File: config.mk
export PLATFORM = asap7
export DESIGN_NAME = vc_status_table
export DESIGN_NICKNAME = d
export VERILOG_FILES = /design/src/rtl/vc_status_table.sv
export SDC_FILE = /design/constraint.sdc
export NUM_CORES = 1
export LEC_CHECK = 0
export ABC_CLOCK_PERIOD_IN_PS = 1320
export CAP_MARGIN = 20
export CELL_PAD_IN_SITES_DETAIL_PLACEMENT = 0
export CELL_PAD_IN_SITES_GLOBAL_PLACEMENT = 1
export CORE_MARGIN = 1
export CORE_UTILIZATION = 50
export CORNER = TC
export CTS_CLUSTER_SIZE = 10
export DETAILED_ROUTE_END_ITERATION = 7
export DONT_BUFFER_PORTS = 1
export PLACE_DENSITY = 0.81
export SKIP_LAST_GASP = 1
export SLEW_MARGIN = 20
export SYNTH_ARGS = -nofsm -noshare
export SYNTH_HDL_FRONTEND = slang
export SYNTH_SLANG_ARGS = --single-unit
File: constraint.sdc
# times in ps, capacitances in fF
create_clock -name clk -period 1320 [get_ports clk]
set_input_delay 132 -clock clk [delete_from_list [all_inputs] [get_ports clk]]
set_output_delay 132 -clock clk [all_outputs]
set_load 10 [all_outputs]
File: src/rtl/vc_status_table.sv
// Per-output-port VC status table: allocation FSM plus downstream credit counter
// for every (port, VC) pair. A VC is released only after its tail has left and all credits are back.
module vc_status_table #(
  parameter  int PORT_NUM  = 5,
  parameter  int VC_NUM    = 4,
  parameter  int BUF_DEPTH = 4,
  localparam int VW        = (VC_NUM > 1) ? $clog2(VC_NUM) : 1,
  localparam int CW        = $clog2(BUF_DEPTH + 1)
) (
  input  logic                                   clk,
  input  logic                                   rst,
  input  logic [PORT_NUM-1:0]                    alloc_valid,
  input  logic [PORT_NUM-1:0][VW-1:0]            alloc_vc,
  input  logic [PORT_NUM-1:0]                    flit_sent,
  input  logic [PORT_NUM-1:0][VW-1:0]            flit_vc,
  input  logic [PORT_NUM-1:0]                    flit_tail,
  input  logic [PORT_NUM-1:0]                    credit_in,
  input  logic [PORT_NUM-1:0][VW-1:0]            credit_vc,
  output logic [PORT_NUM-1:0][VC_NUM-1:0]        vc_busy,
  output logic [PORT_NUM-1:0][VC_NUM-1:0]        vc_credit_ok,
  output logic [PORT_NUM-1:0][VC_NUM-1:0][CW-1:0] vc_credits,
  output logic [PORT_NUM-1:0]                    err,
  output logic [PORT_NUM-1:0][VC_NUM-1:0][1:0]   vc_state
);

  // Every event input is a single-cycle pulse qualified by its own strobe
  // (alloc_valid, flit_sent, credit_in); there is no backpressure, illegal events are dropped and flagged.
  typedef enum logic [1:0] {
    S_IDLE   = 2'd0,
    S_ACTIVE = 2'd1,
    S_DRAIN  = 2'd2
  } vc_state_e;

  localparam logic [CW-1:0] FULL = CW'(BUF_DEPTH);

  vc_state_e          state_q [PORT_NUM][VC_NUM];
  vc_state_e          state_d [PORT_NUM][VC_NUM];
  logic [CW-1:0]      cnt_q   [PORT_NUM][VC_NUM];
  logic [CW-1:0]      cnt_d   [PORT_NUM][VC_NUM];
  logic [PORT_NUM-1:0] err_q, err_d;

  logic [PORT_NUM-1:0]             alloc_ok, send_ok, credit_ok;
  logic [PORT_NUM-1:0][VC_NUM-1:0] send_hit, cred_hit;

  always_ff @(posedge clk or posedge rst) begin
    if (rst) begin
      for (int p = 0; p < PORT_NUM; p++) begin
        for (int v = 0; v < VC_NUM; v++) begin
          state_q[p][v] <= S_IDLE;
          cnt_q[p][v]   <= FULL;
        end
      end
      err_q <= '0;
    end else begin
      state_q <= state_d;
      cnt_q   <= cnt_d;
      err_q   <= err_d;
    end
  end

  always_comb begin
    state_d   = state_q;
    cnt_d     = cnt_q;
    err_d     = err_q;
    alloc_ok  = '0;
    send_ok   = '0;
    credit_ok = '0;
    send_hit  = '0;
    cred_hit  = '0;
    for (int p = 0; p < PORT_NUM; p++) begin
      // Legality is decided by matching against real VC indices, so an
      // out-of-range index never matches and is flagged as illegal.
      for (int v = 0; v < VC_NUM; v++) begin
        if (alloc_vc[p] == VW'(v) && state_q[p][v] == S_IDLE)
          alloc_ok[p] = alloc_valid[p];
        if (flit_vc[p] == VW'(v) && state_q[p][v] == S_ACTIVE &&
            (cnt_q[p][v] != '0 || (credit_in[p] && credit_vc[p] == flit_vc[p])))
          send_ok[p] = flit_sent[p];
      end
      // A credit into a full counter is only legal when a same-VC send offsets it.
      for (int v = 0; v < VC_NUM; v++) begin
        if (credit_vc[p] == VW'(v) &&
            (cnt_q[p][v] != FULL || (send_ok[p] && flit_vc[p] == credit_vc[p])))
          credit_ok[p] = credit_in[p];
      end
      err_d[p] = err_q[p] | (alloc_valid[p] & ~alloc_ok[p]) |
                 (flit_sent[p] & ~send_ok[p]) | (credit_in[p] & ~credit_ok[p]);

      for (int v = 0; v < VC_NUM; v++) begin
        send_hit[p][v] = send_ok[p] && flit_vc[p] == VW'(v);
        cred_hit[p][v] = credit_ok[p] && credit_vc[p] == VW'(v);
        cnt_d[p][v]    = cnt_q[p][v] - CW'(send_hit[p][v]) + CW'(cred_hit[p][v]);
        case (state_q[p][v])
          S_IDLE: begin
            if (alloc_ok[p] && alloc_vc[p] == VW'(v)) state_d[p][v] = S_ACTIVE;
          end
          S_ACTIVE: begin
            if (send_hit[p][v] && flit_tail[p])
              state_d[p][v] = (cnt_d[p][v] == FULL) ? S_IDLE : S_DRAIN;
          end
          S_DRAIN: begin
            if (cnt_d[p][v] == FULL) state_d[p][v] = S_IDLE;
          end
          default: state_d[p][v] = S_IDLE;
        endcase
      end
    end
  end

  always_comb begin
    vc_busy      = '0;
    vc_credit_ok = '0;
    vc_credits   = '0;
    vc_state     = '0;
    for (int p = 0; p < PORT_NUM; p++) begin
      for (int v = 0; v < VC_NUM; v++) begin
        vc_busy[p][v]      = state_q[p][v] != S_IDLE;
        vc_credit_ok[p][v] = state_q[p][v] == S_ACTIVE && cnt_q[p][v] != '0;
        vc_credits[p][v]   = cnt_q[p][v];
        vc_state[p][v]     = state_q[p][v];
      end
    end
  end

  assign err = err_q;

endmodule

==> results.py, run 1 <==
metrics = {
    "drt": {
        "dr_wl_m4_um": 369,
        "avgViaCountPerCell": 7.402,
        "wl_um": 2473,
        "wl_per_cell_um": 2.277,
        "drc_errors": 0,
        "routed-wl-m3_um": 1146,
        "antenna_left": 0,
        "num_vias": 8039,
        "dr.pass1.iters": 3,
        "wl_m2_um": 851,
        "drt-initial-drc-count": 149,
        "routed.top_layer": "M5",
    },
    "timing": {
        "timing.final.crit_period_ps": 576.7,
        "slew_headroom_pct": 39.29,
        "clock.fmax_mhz": 1734,
        "finalMaxSlewViolations": 0,
        "period_share_pct": 43.69,
        "rsz0062_at_grt": "no",
        "tightest_slew_ps": 194.3,
        "hold_violations": 0,
        "setup_viol": 0,
        "setup-tns-final_ps": 0,
        "final.setup_skew_ps": 6.871,
    },
    "cts": {
        "clock-sinks": 105,
        "clock-root-buffer": "BUFx4",
        "clockBufferDepth": 2,
        "insertion_delay_ps": 70,
        "numCtsBuffers": 9,
        "tritoncts": "done",
        "clk_pin_slew_ps": 34,
        "ctsResizeCount": 0,
        "holdBufCountCts": 0,
        "cts_setup_buffers": 0,
        "h-tree-depth": 3,
    },
    "placement": {
        "place_area_um2": 125.0,
        "dp_cells": 1071,
        "port_buffers": 0,
        "gp_congestion": 0.5846,
        "hpwl_um": 2031,
    },
    "power": {
        "clockPowerShare_pct": 6.4,
        "switching_power_w": 0.0004911,
        "p_int_w": 0.0003530,
        "seqPwrFrac_pct": 24.9,
        "switching_share_pct": 58.18,
        "pwr-share-comb_pct": 68.7,
        "p_leak_nw": 79.98,
        "vdd_drop_max_uv": 2601,
        "power.density_nw_per_um2": 6659,
    },
    "synthesis": {
        "yosys_most_used_dff": "DFFASRHQNx1",
        "synth_warnings": 1,
        "synthTopCellsByCount": "INVx1, DFFASRHQNx1, XNOR2x2",
        "synth_seq_cells": 105,
        "ys_types": 35,
        "yosysSeqAreaShare_pct": 33.47,
        "synth_top_area_cell": "DFFASRHQNx1",
        "synth.top_cell.area_share_pct": 33.47,
        "synth.most_common_cell": "INVx1",
        "syn_avg_cell_area_um2": 0.1355,
        "synth_area_um2": 118.9,
        "syn_inst": 878,
        "ys_top_cells_by_area": "DFFASRHQNx1, XNOR2x2, INVx1",
        "synth-async-reset-ratio_pct": 100.0,
    },
    "grt": {
        "grt_pass1_wl_um": 3838,
        "grt_max_degree": 84,
        "grt_usage_pct": 9.863,
        "grt_pass1_vias": 7378,
        "overflow": 0,
    },
    "min_path": {
        "hold_path.class": "in -> async",
    },
    "outcome": {
        "status": "finished, final reports clean",
    },
    "finish": {
        "seq_area_um2": 39.80,
        "fin_nets": 1042,
        "final_layout_size_suffix_gt1_share_pct": 23.31,
        "multiInputGateArea_um2": 69.20,
        "n_fill_cell": 1270,
        "final_cell_count_no_fill": 1086,
        "fin_area_um2": 126.8,
        "areaGrowthSynthToFinish_pct": 6.596,
        "diodes": 0,
    },
    "worst_setup_path": {
        "worstPathRequired_ps": 1389,
        "cp-start-kind": "register",
        "crit_type": "reg -> reg",
        "cp_data_arrival_time_ps": 646,
        "worstSetupEndpointType": "register",
        "cp_max_fo": 5,
    },
    "floorplanning": {
        "dieWidth_um": 17.42,
        "floorplan.core_area_um2": 232.7,
        "dieArea_um2": 303.5,
        "die_h_um": 17.42,
        "io_pins": 197,
        "start_util_pct": 51.11,
        "num_rows": 56,
    },
    "job": {
        "cap_violations": 0,
    },
}
## cells by family (layout without fill, tap and decap cells)
kind of cell | Yosys count | in the layout | share of synthesized area, %
adder cells (fa/ha/maj) | 20 | 20 | 3.433
AND/OR/NAND/NOR | 259 | 259 | 20.55
AO/OA/AOI/OAI | 191 | 191 | 21.10
other | 1 | 105 | 0.03678
flip-flops | 105 | 105 | 33.47
XOR/XNOR | 97 | 97 | 13.11
buffers and inverters | 205 | 197 | 8.312
## metal layers
metal	global-route usage (%)	vias to the layer above
M7	0	-
M6	0	0
M5	2.393	0
M4	5.777	111
M3	19.18	547
M2	21.20	4433
M1	-	2948
## power by group through the flow
stage          registers, W  clock network [W]  logic (W)
4_1_cts            0.000210          0.0000560   0.000583
3_3_place_gp       0.000213                  0   0.000580
5_1_grt            0.000214          0.0000582   0.000600
6_report           0.000210          0.0000541   0.000580
2_1_floorplan      0.000204                  0   0.000554
3_5_place_dp       0.000213                  0   0.000583
## registers in the layout, summed over array words and instances (netlist names)
| name | cells |
|---|---|
| err | 5 |
| vc_credits | 60 |
| vc_state | 40 |
## worst max-delay path, stage by stage (launching register included)
cell and delay [ps]:
DFFASRHQNx1 78, INVx1 66, AND4x1 57, OA21x2 30, OA31x2 34, AND2x2 26
XNOR2x2 38, OR2x2 25, FAx1 23, XNOR2x2 43, XNOR2x2 29, OA211x2 30
OA21x2 24, NAND2x1 8, OR3x1 28, OA211x2 35
## final timing paths
kind / from / end / slack [ps] / cells after the start
worst min register to register: err[2]$_DFF_PP0_ / err[2]$_DFF_PP0_ / 76 / 2
worst min-delay path: rst / vc_state[17]$_DFFE_PP0P_ / 49 / 1
worst max register to register: vc_state[32]$_DFFE_PP0P_ / vc_state[37]$_DFFE_PP0P_ / 743 / 15
worst max-delay path: vc_state[32]$_DFFE_PP0P_ / vc_state[37]$_DFFE_PP0P_ / 743 / 15
max in group asynchronous: rst / vc_credits[59]$_DFF_PP1_ / 1100 / 2
min in group clk: alloc_valid[3] / vc_state[30]$_DFFE_PP0P_ / 60 / 1
## placed cells by master, fill, tap and decap left out, types with 6 or more instances in the layout
| master | instances |
|---|---|
| AO211x2 | 6 |
| OA211x2 | 21 |
| OR2x2 | 13 |
| AOI22x1 | 9 |
| AO32x1 | 8 |
| DFFASRHQNx1 | 105 |
| BUFx4 | 9 |
| AND3x1 | 66 |
| AND4x1 | 35 |
| FAx1 | 20 |
| INVx1 | 176 |
| OA21x2 | 30 |
| NAND3x1 | 15 |
| AO22x1 | 11 |
| XNOR2x2 | 91 |
| NAND2x1 | 69 |
| AOI211x1 | 8 |
| AOI21x1 | 22 |
| AO31x2 | 17 |
| TIEHIx1 | 105 |
| OAI21x1 | 22 |
| AND2x2 | 18 |
| OR3x1 | 23 |
| AO21x1 | 29 |
| NOR2x1 | 12 |
## stage by stage
stage / hold WS [ps] / total power (W) / setup slack [ps] / util [%]
3_3_place_gp: 76.71 / 0.0007931 / 738.9 / 53.72
6_report: 48.91 / 0.0008442 / 743.3 / 54.48
4_1_cts: 49.77 / 0.0008496 / 746.4 / 54.48
5_1_grt: 47.24 / 0.0008719 / 733.1 / 54.48
3_5_place_dp: 76.71 / 0.0007957 / 735.6 / 53.72
2_1_floorplan: 73.77 / 0.0007578 / 744.6 / -
## cell type report
| type | count | share of cell area, % |
|---|---|---|
| multi-input combinational | 567 | 54.58 |
| inverter | 181 | 6.314 |
| clock buffer | 12 | 1.185 |
| sequential | 105 | 31.40 |
| tie | 105 | 3.623 |
| timing repair buffer | 1 | 0.1150 |
| clock inverter | 3 | 0.2070 |
| tap | 112 | 2.576 |
Note: power is estimated with default switching activity, not from simulation.
==> run 2, diff against run 1 <==
--- a/config.mk
+++ b/config.mk
@@ -5,17 +5,17 @@
 export SDC_FILE = /design/constraint.sdc
 export NUM_CORES = 1
 export LEC_CHECK = 0
-export ABC_CLOCK_PERIOD_IN_PS = 1320
+export ABC_CLOCK_PERIOD_IN_PS = 480
 export CAP_MARGIN = 20
 export CELL_PAD_IN_SITES_DETAIL_PLACEMENT = 0
 export CELL_PAD_IN_SITES_GLOBAL_PLACEMENT = 1
 export CORE_MARGIN = 1
-export CORE_UTILIZATION = 50
+export CORE_UTILIZATION = 46
 export CORNER = TC
 export CTS_CLUSTER_SIZE = 10
 export DETAILED_ROUTE_END_ITERATION = 7
 export DONT_BUFFER_PORTS = 1
-export PLACE_DENSITY = 0.81
+export PLACE_DENSITY = 0.78
 export SKIP_LAST_GASP = 1
 export SLEW_MARGIN = 20
 export SYNTH_ARGS = -nofsm -noshare
==> constraint.sdc (replaced) <==
# times in ps, capacitances in fF
create_clock -name clk -period 480 [get_ports clk]
set_input_delay 48 -clock clk [delete_from_list [all_inputs] [get_ports clk]]
set_output_delay 48 -clock clk [all_outputs]
set_load 10 [all_outputs]
==> results.py, run 2 (synthesized netlist as in run 1, its figures left out) <==
metrics = {
    "outcome": {
        "status": "finished with violations",
        "violations": "negative setup slack",
    },
    "drt": {
        "drc_errors": 0,
        "dr.pass1.iters": 4,
        "wl_per_cell_um": 2.136,
        "avgViaCountPerCell": 6.954,
        "wl_um": 2676,
        "num_vias": 8713,
        "drt-initial-drc-count": 173,
        "antenna_left": 0,
    },
    "cts": {
        "insertion_delay_ps": 69,
        "clock-sinks": 105,
        "clock-root-buffer": "BUFx4",
        "clockBufferDepth": 2,
        "h-tree-depth": 3,
        "tritoncts": "done",
        "clk_pin_slew_ps": 32,
        "numCtsBuffers": 9,
    },
    "timing": {
        "tightest_slew_ps": 130.6,
        "timing.final.crit_period_ps": 490.2,
        "rsz0062_at_grt": "yes",
        "finalMaxSlewViolations": 0,
        "slew_headroom_pct": 59.19,
        "clock.fmax_mhz": 2040,
        "period_share_pct": 102.1,
        "hold_violations": 0,
        "setup_viol": 1,
        "final.setup_skew_ps": 6.261,
        "fin_ws_ps": -10.20,
    },
    "placement": {
        "dp_cells": 1188,
        "gp_congestion": 0.5829,
        "hpwl_um": 2187,
        "pre_cts_slack_ps": -20.97,
        "port_buffers": 0,
    },
    "finish": {
        "final_cell_count_no_fill": 1253,
        "mostFrequentLayoutCells": "INVx1, BUFx3, DFFASRHQNx1, TIEHIx1, XNOR2x2",
        "final_common_cell": "INVx1",
        "largest_register_ff_count": 60,
        "final_layout_size_suffix_gt1_share_pct": 34.71,
        "areaGrowthSynthToFinish_pct": 18.45,
        "diodes": 0,
        "multiInputGateArea_um2": 69.44,
        "fin_nets": 1204,
        "seq_area_um2": 39.80,
        "n_fill_cell": 1384,
        "utilization_pct": 55.14,
    },
    "job": {
        "cap_violations": 0,
    },
    "worst_setup_path": {
        "worstPathRequired_ps": 546,
        "r2r_start": "vc_credits[48]$_DFF_PP0_",
        "cp_data_arrival_time_ps": 556,
        "cp-start-kind": "register",
        "crit_type": "reg -> reg",
        "cp_max_fo": 3,
        "regToRegSetupSlack_ps": -10,
        "r2r_cells": 15,
        "rr_endpoint": "vc_state[37]$_DFFE_PP0P_",
        "worstSetupEndpointType": "register",
    },
    "floorplanning": {
        "die_h_um": 18.08,
        "num_rows": 59,
        "io_pins": 197,
        "dieWidth_um": 18.08,
        "floorplan.core_area_um2": 255.5,
        "dieArea_um2": 326.9,
        "start_util_pct": 46.55,
    },
    "min_path": {
        "hold-path-cell-count": 3,
        "hold_path.class": "in -> reg",
        "min_from": "alloc_vc[3]",
        "hold_path_end": "vc_state[8]$_DFFE_PP0P_",
    },
    "grt": {
        "grt_max_degree": 36,
        "overflow": 0,
        "grt_usage_pct": 9.984,
        "grt_pass1_vias": 8198,
        "grt_pass1_wl_um": 4196,
    },
    "power": {
        "power.density_nw_per_um2": 18010,
        "vdd_drop_max_uv": 6969,
        "p_leak_nw": 98.22,
    },
}
## run 2: cell count changes in the layout (fill, tap and decap cells not counted), moves of 2 or more
| cell | before | now |
|---|---|---|
| INVx1 | 176 | 172 |
| BUFx2 | 0 | 46 |
| INVx3 | 3 | 5 |
| BUFx3 | 0 | 115 |
## run 2: cell type report
class                           instances  share of cell area, %
Multi-Input combinational cell        567                  49.30
Inverter                              181                  5.765
Clock inverter                          2                 0.1656
Sequential cell                       105                  28.26
Timing Repair Buffer                  163                  9.729
Tap cell                              118                  2.443
Clock buffer                           12                  1.087
Tie cell                              105                  3.260
## run 2: worst max-delay path, stage by stage, from the launching register on
cell and delay [ps]:
DFFASRHQNx1 70, NAND3x1 30, AND5x2 40, OR3x1 20, OA31x2 30, AND2x4 20, XNOR2x2 35, OR2x2 25
FAx1 25, XNOR2x2 42, XNOR2x2 29, OA211x2 28, OA21x2 23, NAND2x1 8, OR3x1 28, OA211x2 35
## run 2: how the worst max path moves through the flow
stage	slack, ps	endpoint	start	cells past startpoint
2_1_floorplan	-39	vc_state[37]$_DFFE_PP0P_	vc_state[32]$_DFFE_PP0P_	15
3_3_place_gp	-16	vc_state[37]$_DFFE_PP0P_	vc_credits[50]$_DFF_PP1_	15
3_5_place_dp	-21	vc_state[37]$_DFFE_PP0P_	vc_credits[50]$_DFF_PP1_	15
4_1_cts	-17	vc_state[37]$_DFFE_PP0P_	vc_credits[48]$_DFF_PP0_	15
5_1_grt	-20	vc_state[37]$_DFFE_PP0P_	vc_credits[49]$_DFF_PP0_	15
6_report	-10	vc_state[37]$_DFFE_PP0P_	vc_credits[48]$_DFF_PP0_	15
## run 2: per-layer routing
metal / share of wire, % / routed length [um] / vias up / global-route usage [%]
M1: - / - / 3271 / -
M2: 35 / 931 / 4772 / 22.02
M3: 47 / 1247 / 545 / 19.74
M4: 15 / 393 / 125 / 5.107
M5: 3.8 / 103 / 0 / 2.192
M6: 0 / 0 / 0 / 0
M7: 0 / 0 / - / 0
## run 2: stage by stage
step	total power (W)	TNS [ps]	area [um^2]	hold slack, ps
final	0.002537	-10.20	140.9	4.605
after global routing	0.002618	-20.44	140.9	0.4440
after CTS	0.002547	-17.03	140.4	0.1581
after detailed placement	0.002370	-20.97	135.1	54.42
after global placement	0.002360	-16.22	135.1	54.42
after floorplan	0.002086	-38.84	123.6	54.62
## run 2: report_power, final
group | internal, W | switching [W] | leakage [nW]
logic | 0.000654 | 0.00118 | 77.6
registers | 0.000422 | 0.000125 | 18.4
clock network | 0.0000632 | 0.0000887 | 2.30
## run 2: repair_timing
action / CTS / global route
hold endpoints to repair: 71 / 4
setup buffers: 3 / 2
hold buffers: 42 / 4
gates resized for setup: 2 / 0
pin swaps: 13 / 6
endpoints found under the setup margin: 1 / 1
